[src/rtl/gpu_pkg.sv]
`default_nettype none
// +--------------------------------------------------------------------------+
// | gpu_pkg : shared LSU state encoding and default memory widths            |
// | Rev 1.0                                                                  |
// +--------------------------------------------------------------------------+
package gpu_pkg;

  localparam int LSU_ADDR_WIDTH = 8;
  localparam int LSU_DATA_WIDTH = 16;

  typedef enum logic [1:0] {
    LSU_IDLE    = 2'd0,
    LSU_REQUEST = 2'd1,
    LSU_WAITING = 2'd2,
    LSU_DONE    = 2'd3
  } lsu_state_t;

endpackage
`default_nettype wire

[src/rtl/lsu_watchdog.sv]
`default_nettype none
// +--------------------------------------------------------------------------+
// | lsu_watchdog : WAITING-cycle counter, built only with LSU_TIMEOUT_EN     |
// | Rev 1.0                                                                  |
// +--------------------------------------------------------------------------+
`ifdef LSU_TIMEOUT_EN
module lsu_watchdog #(
  parameter int TIMEOUT_CYCLES = 255
) (
  input  logic clk,
  input  logic reset,
  input  logic clear,
  input  logic count,
  output logic expired
);

  localparam int CNT_W = $clog2(TIMEOUT_CYCLES + 1);

  logic [CNT_W-1:0] cnt_q, cnt_d;

  always_comb begin
    cnt_d = cnt_q;
    if (clear) begin
      cnt_d = '0;
    end else if (count && (cnt_q != CNT_W'(TIMEOUT_CYCLES))) begin
      cnt_d = cnt_q + 1'b1;
    end
  end

  always_ff @(posedge clk or negedge reset) begin
    if (!reset) begin
      cnt_q <= '0;
    end else begin
      cnt_q <= cnt_d;
    end
  end

  // Fires on the WAITING cycle whose increment brings the count to the limit.
  assign expired = count && (cnt_q == CNT_W'(TIMEOUT_CYCLES - 1));

endmodule
`endif
`default_nettype wire

[src/rtl/lsu.sv]
`default_nettype none
// +--------------------------------------------------------------------------+
// | lsu : single-thread load/store unit, IDLE/REQUEST/WAITING/DONE sequencer |
// | Optional watchdog with `define LSU_TIMEOUT_EN.  Rev 1.0                  |
// +--------------------------------------------------------------------------+
module lsu
  import gpu_pkg::*;
#(
  parameter int MEM_ADDR_WIDTH = LSU_ADDR_WIDTH,
  parameter int MEM_DATA_WIDTH = LSU_DATA_WIDTH,
  parameter int TIMEOUT_CYCLES = 255
) (
  input  logic                      clk,
  input  logic                      reset,
  input  logic                      thread_en,
  input  logic                      issue,
  input  logic                      mem_read_en,
  input  logic                      mem_write_en,
  input  logic [MEM_ADDR_WIDTH-1:0] addr,
  input  logic [MEM_DATA_WIDTH-1:0] wdata,
  input  logic                      retire,
  output logic [1:0]                lsu_state,
  output logic                      done,
  output logic                      err,
  output logic [MEM_DATA_WIDTH-1:0] rdata,
  input  logic                      read_req_rdy,
  output logic [MEM_ADDR_WIDTH-1:0] read_req_addr,
  output logic                      read_req_addr_val,
  output logic                      read_resp_rdy,
  input  logic [MEM_DATA_WIDTH-1:0] read_resp_data,
  input  logic                      read_resp_data_val,
  input  logic                      write_req_rdy,
  output logic [MEM_ADDR_WIDTH-1:0] write_req_addr,
  output logic [MEM_DATA_WIDTH-1:0] write_req_data,
  output logic                      write_req_val,
  input  logic                      write_resp_val
);

  lsu_state_t                state_q, state_d;
  logic                      is_load_q, is_load_d;
  logic [MEM_ADDR_WIDTH-1:0] addr_q, addr_d;
  logic [MEM_DATA_WIDTH-1:0] wdata_q, wdata_d;
  logic [MEM_DATA_WIDTH-1:0] rdata_q, rdata_d;
  logic                      err_q, err_d;
  logic                      req_fire;
  logic                      resp_fire;
  logic                      timeout;

  assign req_fire  = is_load_q ? read_req_rdy : write_req_rdy;
  assign resp_fire = is_load_q ? read_resp_data_val : write_resp_val;

`ifdef LSU_TIMEOUT_EN
  lsu_watchdog #(
    .TIMEOUT_CYCLES(TIMEOUT_CYCLES)
  ) u_watchdog (
    .clk    (clk),
    .reset  (reset),
    .clear  ((state_q == LSU_REQUEST) && req_fire),
    .count  (state_q == LSU_WAITING),
    .expired(timeout)
  );
`else
  assign timeout = 1'b0;
`endif

  always_comb begin
    state_d   = state_q;
    is_load_d = is_load_q;
    addr_d    = addr_q;
    wdata_d   = wdata_q;
    rdata_d   = rdata_q;
    err_d     = err_q;
    case (state_q)
      LSU_IDLE: begin
        // Exactly one of read/write must be decoded; anything else is dropped.
        if (issue && thread_en && (mem_read_en ^ mem_write_en)) begin
          state_d   = LSU_REQUEST;
          is_load_d = mem_read_en;
          addr_d    = addr;
          wdata_d   = wdata;
        end
      end
      LSU_REQUEST: begin
        if (req_fire) state_d = LSU_WAITING;
      end
      LSU_WAITING: begin
        if (resp_fire) begin
          state_d = LSU_DONE;
          if (is_load_q) rdata_d = read_resp_data;
        end else if (timeout) begin
          state_d = LSU_DONE;
          err_d   = 1'b1;
        end
      end
      LSU_DONE: begin
        if (retire) begin
          state_d = LSU_IDLE;
          err_d   = 1'b0;
        end
      end
      default: state_d = LSU_IDLE;
    endcase
  end

  always_ff @(posedge clk or negedge reset) begin
    if (!reset) begin
      state_q   <= LSU_IDLE;
      is_load_q <= 1'b0;
      addr_q    <= '0;
      wdata_q   <= '0;
      rdata_q   <= '0;
      err_q     <= 1'b0;
    end else begin
      state_q   <= state_d;
      is_load_q <= is_load_d;
      addr_q    <= addr_d;
      wdata_q   <= wdata_d;
      rdata_q   <= rdata_d;
      err_q     <= err_d;
    end
  end

  assign lsu_state         = state_q;
  assign done              = (state_q == LSU_DONE);
  assign err               = err_q;
  assign rdata             = rdata_q;
  assign read_req_addr     = addr_q;
  assign read_req_addr_val = (state_q == LSU_REQUEST) && is_load_q;
  assign read_resp_rdy     = (state_q == LSU_WAITING) && is_load_q;
  assign write_req_addr    = addr_q;
  assign write_req_data    = wdata_q;
  assign write_req_val     = (state_q == LSU_REQUEST) && !is_load_q;

endmodule
`default_nettype wire

[config.mk]
export PLATFORM = ihp-sg13g2
export DESIGN_NAME = lsu
export DESIGN_NICKNAME = d
export VERILOG_FILES = /design/src/rtl/gpu_pkg.sv /design/src/rtl/lsu_watchdog.sv /design/src/rtl/lsu.sv
export SDC_FILE = /design/constraint.sdc
export NUM_CORES = 1
export LEC_CHECK = 0
export CAP_MARGIN = 40
export CORE_MARGIN = 20
export CORE_UTILIZATION = 54
export CTS_CLUSTER_DIAMETER = 50
export DETAILED_ROUTE_END_ITERATION = 8
export DONT_BUFFER_PORTS = 1
export GPL_ROUTABILITY_DRIVEN = 0
export PLACE_DENSITY = 0.82
export SKIP_LAST_GASP = 1
export SYNTH_ARGS = -nofsm -noshare
export SYNTH_HDL_FRONTEND = slang
export SYNTH_SLANG_ARGS = --single-unit
export TNS_END_PERCENT = 10
[constraint.sdc]
create_clock -name clk -period 0.9 [get_ports clk]
set_input_delay 0.045 -clock clk [delete_from_list [all_inputs] [get_ports clk]]
set_output_delay 0.045 -clock clk [all_outputs]
set_load 0.05 [all_outputs]
[Yosys cells after proc, flatten, opt, wreduce, memory -nomap -nowiden]
Index checks and enable logic that the tools add are counted.
Operators by class
  reduce and logical (&&, ||, !) cells: 10
  equality and inequality tests: 7
  bitwise gates (word level): 1
  mux-type cells: 7
Operators by type and width (count)
  $mux 2: 4
  $ne 2x2->1 const B: 4
  $pmux 2 s4: 1
  $logic_and 1x1->1: 5
  $eq 2x2->1 const B: 2
  $reduce_and 4->1: 1
  $reduce_and 3->1: 1
  $eq 2x1->1 const B: 1
  $logic_not 2->1: 1
  $mux 1: 2
  $reduce_and 2->1: 1
  $logic_not 1->1: 1
  $xor 1x1->1: 1
Storage, ports and cells
  register bits: 43

[Depth between registers and ports, before layout]
Gate-level depths: netlist of run 1.
  word-level depth: 4
  gate-level depth with buffers: 5

[Worst setup path after synthesis of run 1]
OpenSTA, ideal clock, no wires.
  kind: flip-flop to flip-flop
  start: register state_q[1], in the netlist lsu_state[1]
  end: register rdata_q[10], in the netlist rdata[10]
  data arrival time: 0.981 ns
  path buffers: 2
  stages on the path, launching flop included: 6
  required time: 0.777 ns
  clock period less this slack: 1.104 ns
  setup slack: -0.204 ns
  path through: dfrbpq_1 nor2b_2 and3_1 buf_8 buf_16 mux2_1
Between the ends
  longest elaborated chain between the ends: 2
RTL lines
  from (decl): line lsu.sv:39  | lsu_state_t state_q, state_d;
  from (signal assigned): line lsu.sv:114  | state_q <= state_d;
  $eq 2x2->1: line lsu.sv:73  | case (state_q)
  $reduce_and 3->1 (no source line)
  to (signal assigned): line lsu.sv:118  | rdata_q <= rdata_d;
  to (decl): line lsu.sv:43  | logic [MEM_DATA_WIDTH-1:0] rdata_q, rdata_d;
Every way passes these cells.
A chain may end at the register's enable or synchronous reset.

[Worst setup path after layout of run 1]
  start: register state_q[1], in the netlist lsu_state[1]
  end: register rdata_q[11], in the netlist rdata[11]
Same word-level chain as after synthesis.

==> metrics list, run 1 <==
- The flow ran to the end, but the final reports show violations.
- Violated checks: hold timing, setup timing
* Number of rows created at floorplan: 20
* Detail Placement HPWL: 5.22 mm
- Worst setup slack for register-to-register paths: -0.04 ns
- For this configuration, the core starts out at a cell density of 56.3%.
- Dividing the synthesized area by the synthesized cell count gives 28.2 um2.
- The number of cells on the worst reg-to-reg path is 5.
* Most used flip-flop cell after synthesis: sg13g2_dfrbpq_1
* Growth of design area from synthesis to finish: 37.3%
- Die footprint: 0.0140 mm2
- WS Path Type: reg2reg
- Power spent charging and discharging nets: 3.28 mW
- Crit path launch type: flip-flop
- Prior to clock tree synthesis, the placed netlist has a worst setup slack of -0.0947 ns.
- The most critical setup path has its endpoint at rdata[11].
* FF-to-FF Start: lsu_state[1]
- End of the worst register-to-register path: rdata[11]
- Number of warning messages in the yosys log: 1
- Actual slew at the worst max-slew pin: 0.238 ns
- Across the run, the number of max-cap violations was 0.
- Number of input and output port buffers inserted: 0
- Setup slack on the critical path of the routed design comes to -0.0359 ns.
- Fillers: 195
- Antenna Violating Nets Remaining: 0
* Leak Pwr: 135 nW
- The path class of the tightest hold or removal check is in2async.
- STA puts the critical path data arrival time at 1.04 ns.
- Detail Route Metal3 WL: 3.02 mm
- 0 antenna diodes ended up in the layout.
- Part of the Yosys area used for sequential elements: 63.3%
* Post-synthesis register bit count: 43
- For the worst setup path, the data required time is 1.01 ns.
* Tap Count: 0
- Area share of the leading cell type in the synthesized netlist: 63.3%
- For the worst-skew pair, the clock arrives at the later sink with an insertion delay of 0.23 ns.
- Gate count after technology mapping: 118
- Final standard cell area without fillers: 0.00457 mm2
* I/O pin count: 106
* Number of antenna violations at the first check in global routing: 0
- Syn Nets: 169
- Cell internal power was estimated by the tool at 5.55 mW.
- Die Span Y: 119 um
- Launching element of the worst setup path: lsu_state[1]
- Metal4 routed wirelength: 234 um
- In this run the standard cell core region covers 0.00591 mm2.
* Master cell of the clock root buffer: sg13g2_buf_4
- Post-placement cell area: 0.00364 mm2
* Total Power: 8.83 mW
* Count of H-tree levels built during CTS: 3
* Synth area leaders: sg13g2_dfrbpq_1, sg13g2_mux2_1, sg13g2_buf_16
* TritonCTS sink count: 43
- The clock arrives with 0.00397 ns of skew.
- The mapped netlist covers 0.00333 mm2.
- Final hold analysis gives a worst-case slack of -0.0832 ns.
- Global-route wire length before repair: 10.7 mm
- Setup repair after global routing could not meet its margin everywhere.
- Pins over their fanout limit: 0
* Via count normalized by instance count: 5.49
- TritonCTS built the clock tree.
* Clock tree buffer depth: 2
* Max Clock Freq: 1070 MHz
* Maximum fanout encountered on the critical timing path: 8
* Slew Limit Fails: 0
* Biggest area consumer among synthesized cells: sg13g2_dfrbpq_1
* Number of DRC markers after the initial detailed-route iteration: 55
- Entering global routing, the biggest net connects 44 pins.
- For this block, wires on Metal2 add up to 4.13 mm.
- Switch share: 37.2%
- Fraction of the core area covered by cells at the end of the flow: 77.2%
* Most used standard cells in the synthesized netlist: sg13g2_dfrbpq_1, sg13g2_mux2_1, sg13g2_buf_1
- First-pass DRT Iterations: 4
* # DRC: 0
* Combinational Power Share: 42.9%
* Fraction of power consumed by sequential logic: 47.6%
- Share of cells above drive strength 1: 19.2%
* Final critical-path share of the clock period: 104%
- Final setup violating endpoints: 26
- Vias post-DR: 1203
- Dividing the detail-routed wire length by the instance count gives 33.7 um.
* Clock network power share: 9.4%
- In this run the tightest slew margin relative to its limit is 90.5%.
- Clock transition at the registers of the reported paths: 0.04 ns
- Routed wire length: 7.38 mm
* Minimum clock period: 0.936 ns
- Yosys cell types: 19
* Clock buffer count from CTS: 9
- The via count of the first global-routing pass came to 1380.
* Die boundary width: 119 um
- Final Hold Vio Count: 43
* Worst vdd rail ir drop: 20.9 mV
* Combined global-route utilization of all metal layers: 7.29%
* Final layout net count: 265
* Power density relative to cell area: 1930 mW/mm2
* Global-route congestion overflow total: 0
* Kind of end point of the critical path: flip-flop
- By instance count, the leading cell after synthesis is sg13g2_dfrbpq_1.
==> critical path, cell delays in order (launching register included) <==
cell             delay, ns
sg13g2_dfrbpq_2       0.21
sg13g2_nor2b_2        0.11
sg13g2_and3_2         0.16
sg13g2_buf_8          0.10
sg13g2_buf_16         0.08
sg13g2_mux2_1         0.16
==> placed cells by master (no fill, tap or decap), types with 3 or more instances in the layout <==
master | synthesis | layout
sg13g2_dlygate4sd3_1 | 0 | 42
sg13g2_dfrbpq_1 | 43 | 41
sg13g2_buf_1 | 9 | 40
sg13g2_mux2_1 | 37 | 37
sg13g2_buf_4 | 0 | 9
sg13g2_buf_8 | 2 | 9
sg13g2_buf_2 | 0 | 9
sg13g2_inv_1 | 1 | 6
sg13g2_mux2_2 | 6 | 6
sg13g2_and2_1 | 3 | 3
==> how the worst min path moves through the flow <==
stage / from / endpoint / slack, ns / cells after the start
5_1_grt: reset / write_req_data[11] / -0.1 / 0
6_report: reset / write_req_data[11] / -0.08 / 0
3_3_place_gp: retire / lsu_state[1] / 0.13 / 1
3_5_place_dp: retire / lsu_state[1] / 0.13 / 1
2_1_floorplan: retire / lsu_state[1] / 0.12 / 1
4_1_cts: reset / write_req_data[11] / -0.08 / 0
==> metal layers <==
layer   GRT usage [%]  up-vias  share of wire, %
Metal5              0        -                 0
Metal1              -      629                 -
Metal3           10.1       19                41
Metal2           19.8      555                56
Metal4          0.719        0               3.2
==> state kept, by name, indices dropped and copies added (netlist names) <==
register        flops
rdata              16
write_req_data     16
is_load_q           1
read_req_addr       8
lsu_state           2
==> timing repair <==
action	CTS	global route
resized for setup	9	2
hold buffers	41	1
setup buffers	1	2
pin swaps	2	1
hold endpoints to repair	85	44
endpoints found under the setup margin	33	41
==> stage by stage <==
stage          TNS (ns)  instances
6_report         -0.347        219
5_1_grt           -1.85        219
4_1_cts          -0.673        216
3_5_place_dp     -0.167        158
3_3_place_gp    -0.0185        158
2_1_floorplan     -3.20        118
==> layout make-up <==
cell class | instances | area (um2) | area share (%)
inverters | 1 | 5.44 | 0.119
multi-input cells | 59 | 973 | 21.3
repair buffers | 99 | 1300 | 28.5
tie cells | 1 | 7.26 | 0.159
flip-flops and latches | 43 | 2110 | 46.2
clock inverters | 5 | 27.2 | 0.596
clock buffers | 11 | 145 | 3.18
==> power by group through the flow <==
stage | combinational, mW | sequential, mW | clock, mW
floorplan | 1.31 | 5.69 | 0
global placement | 3.51 | 4.18 | 0
detailed placement | 3.57 | 4.20 | 0
CTS | 3.76 | 4.20 | 0.845
global route | 3.95 | 4.28 | 0.921
finish | 3.79 | 4.21 | 0.833
==> cells by family after synthesis <==
| family | synth area share [%] |
|---|---|
| buffers and inverters | 7.63 |
| AND/OR/NAND/NOR | 4.09 |
| XOR/XNOR | 0.436 |
| flip-flops | 63.3 |
| other | 0.218 |
| multiplexers | 23.8 |
| AO/OA/AOI/OAI | 0.545 |
Power figures use the tool's default switching activity.
==> run 2, diff against run 1 <==
--- a/config.mk
+++ b/config.mk
@@ -5,6 +5,7 @@
 export SDC_FILE = /design/constraint.sdc
 export NUM_CORES = 1
 export LEC_CHECK = 0
+export ABC_AREA = 1
 export CAP_MARGIN = 40
 export CORE_MARGIN = 20
 export CORE_UTILIZATION = 54
==> run 2 against run 1 <==
- the run still ends with hold timing, setup timing unresolved
- highest routed layer unchanged
- largest power group unchanged
- sequential power grew 3%
- routed wire length grew 20%
- total power grew 5.4%
- combinational power grew 9.5%
- critical path type unchanged
- critical endpoint is now read_req_addr[7]
==> metrics list, run 2 <==
- The layout cell share with drive strength beyond 1 is 15.9% (-3.3 points).
- The largest fanout of any net on the critical path came to 8 (unchanged).
- In this run the top signal layer used is Metal4.
* Routed wirelength normalized by instance count: 35.2 um (+4.3%)
- The initial antenna violation count was 0 (unchanged).
- The boundary pin count came to 106 (unchanged).
- Crit path launch type: flip-flop
- Maximum number of pins on one net before global-route repair: 44 (unchanged)
- TritonCTS clock tree: built
- The routed length on Metal3 is 3.43 mm (+14%).
- Most used standard cells in the synthesized netlist: sg13g2_dfrbpq_1, sg13g2_mux2_1, sg13g2_nand2_1
* Minimum clock period: 0.968 ns (+0.0322 ns)
- Fillers: 199 (+2.1%)
* Clock tree buffer depth: 2 (unchanged)
- Part of the Yosys area used for sequential elements: 61.5% (-1.8 points)
* Master cell of the clock root buffer: sg13g2_buf_4
- Clock insertion delay at the later pin of the skew report: 0.22 ns (about the same)
* Leak Pwr: 129 nW (-5.0%)
* Tap Count: 0 (unchanged)
- TritonCTS sink count: 43 (unchanged)
- The initial detailed-routing violation count is 112 (+100%).
- Setup TNS: -1.02 ns (-0.671 ns)
- Outcome: finished with violations
* WS Path Type: reg2reg
- Combined global-route utilization of all metal layers: 8.25% (+0.96 points)
* Critical Path AT: 1.07 ns (+0.03 ns)
- The routed length on Metal4 was 455 um (+94%).
* Final Worst Setup Slack: -0.0681 ns (-0.0322 ns)
- Leading cell type in the layout, fill and taps excluded: sg13g2_buf_1
* Power density relative to cell area: 1960 mW/mm2 (+1.6%)
- The cell row count was 20 (unchanged).
- Die Span Y: 120 um (+0.95%)
* Post-Syn Area: 0.00342 mm2 (+2.9%)
- Global-route wire length before repair: 12.2 mm (+14%)
- The worst hold margin was -0.0795 ns (+0.00372 ns).
- The mean post-synth cell area is 23.5 um2 (-17%).
- Leading cell type by number of instances after synthesis: sg13g2_dfrbpq_1
* Final worst clock skew: 0.00356 ns (-0.000413 ns)
- The synthesis-stage register bit count came to 43 (unchanged).
* FF-to-FF Start: lsu_state[1]
- Final Hold Vio Count: 43 (unchanged)
- Final setup violating endpoints: 29 (+12%)
- The top cell types in the final layout, fill and taps aside, are sg13g2_buf_1, sg13g2_dlygate4sd3_1, sg13g2_mux2_1, sg13g2_dfrbpq_1, sg13g2_nand2_1.
- The post-synthesis net count is 197 (+17%).
- The share of the core filled with cells was 79.2% (+2.0 points).
* Place WS: -0.0484 ns (+0.0463 ns)
- The slew at the pin closest to its max-slew limit came to 0.247 ns (+0.00866 ns).
* Metal2 layer wirelength in the final routing: 4.98 mm (+20%)
- The synthesized design spends more area on one cell type than any other, namely sg13g2_dfrbpq_1.
* Most used flip-flop cell after synthesis: sg13g2_dfrbpq_1
- The max-fanout violation count was 0 (unchanged).
* Clock transition at the registers of the reported paths: 0.05 ns (about the same)
* Via count normalized by instance count: 5.81 (+5.7%)
- The depth of the most critical reg-to-reg path came to 5 (unchanged).
- Worst setup slack for register-to-register paths: -0.07 ns (-0.03 ns)
- The final worst-path cycle share was 108% (+3.6 points).
- The die outline area is 0.0143 mm2 (+1.9%).
* First-pass DRT Iterations: 4 (unchanged)
* Worst vdd rail ir drop: 10.8 mV (-48%)
* Detail Placement HPWL: 5.82 mm (+11%)
- Clock buffer count from CTS: 9 (unchanged)
- Placeable core region: 0.00599 mm2 (+1.2%)
- The critical path required time is 1.00 ns (about the same).
- Slew Limit Fails: 0 (unchanged)
* Antenna Violating Nets Remaining: 0 (unchanged)
- Setup repair after global routing could not meet its margin everywhere.
- Yosys cell types: 19 (unchanged)
* Synth area leaders: sg13g2_dfrbpq_1, sg13g2_mux2_1, sg13g2_nand2_1
* Die boundary width: 120 um (+0.95%)
- The final reports fail on hold timing, setup timing.
- Count of H-tree levels built during CTS: 3 (unchanged)
- Hold Crit Class: in2async
* Max-cap viol count: 0 (unchanged)
- Max Clock Freq: 1030 MHz (-3.3%)
- The DRC violations left was 0 (unchanged).
* Routed wire length: 8.86 mm (+20%)
- The share of Yosys cell area claimed by the top area cell type was 61.5% (-1.8 points).
* Number of buffers added to fix hold violations after cts: 41 (unchanged)
- The via count of the first global-routing pass was 1499 (+8.6%).
- Ant. Diodes: 0 (unchanged)
* End of the worst register-to-register path: read_req_addr[7]
- Growth of design area from synthesis to finish: 38.5%
- The total of warnings raised by yosys was 1 (unchanged).
- Global-route congestion overflow total: 0 (unchanged)
* Worst slew margin relative to its limit: 90.1% (-0.35 points)
- The number of buffers inserted by port buffering came to 0 (unchanged).
- Gate count after technology mapping: 146 (+24%)
- The initial core utilization came to 57.2% (+0.92 points).
- The net count of the finished layout was 298 (+12%).
- The worst setup path is captured at a flip-flop.
- Vias post-DR: 1463 (+22%)
## run 2: layout make-up
cell class                      count  area [um2]  area share [%]
Tie cell                            1        7.26           0.153
Multi-Input combinational cell     81        1070            22.6
Timing Repair Buffer              104        1320            27.7
Sequential cell                    43        2110            44.5
Inverter                            7        63.5            1.34
Clock buffer                       11         145            3.06
Clock inverter                      5        27.2           0.574
## run 2: worst max-delay path, cell delays in order, from the launching register on
cell and delay [ns]:
sg13g2_dfrbpq_2 0.24, sg13g2_nor2_2 0.10, sg13g2_nand3_1 0.13, sg13g2_buf_8 0.12, sg13g2_buf_2 0.10, sg13g2_mux2_1 0.15
## run 2: repair_timing
| action | 4_1_cts | 5_1_grt |
|---|---|---|
| hold endpoints to repair | 84 | 43 |
| setup buffers | 1 | 4 |
| pin swaps | 0 | 2 |
| setup endpoints to repair | 24 | 40 |
| resized for setup | 9 | 7 |
## run 2: through the flow
| step | cell area (um2) | power [mW] | std cells |
|---|---|---|---|
| after floorplan | 3430 | 7.27 | 146 |
| after global placement | 3750 | 7.99 | 190 |
| after detailed placement | 3750 | 8.11 | 190 |
| after CTS | 4660 | 9.16 | 248 |
| after global routing | 4740 | 9.66 | 252 |
| final | 4740 | 9.31 | 252 |
## run 2: cell families after synthesis
group	after synthesis	synth area share (%)
compound gates	1	0.265
buf+inv	21	7.05
flops	43	61.5
mux	40	21.2
other cells	1	0.212
simple gates	40	9.75
## run 2: per-layer routing
layer / vias to the layer above / global-route usage [%]
Metal5: - / 0
Metal4: 0 / 0.0675
Metal3: 60 / 10.9
Metal2: 681 / 23.7
Metal1: 722 / -
## run 2: worst max-delay path by stage
stage          cells past startpoint    startpoint  slack [ns]                 to
2_1_floorplan                      5  lsu_state[0]       -0.39          rdata[10]
3_3_place_gp                       8     is_load_q        0.02       lsu_state[1]
3_5_place_dp                       8     is_load_q       -0.05       lsu_state[1]
4_1_cts                            5  lsu_state[1]       -0.02  write_req_data[3]
5_1_grt                            8     is_load_q       -0.12       lsu_state[0]
6_report                           5  lsu_state[1]       -0.07   read_req_addr[7]
## run 2: power by group
| part | switching [mW] | internal (mW) |
|---|---|---|
| clock | 0.438 | 0.409 |
| combinational | 2.82 | 1.32 |
| sequential | 0.418 | 3.90 |
| total | 3.68 | 5.63 |
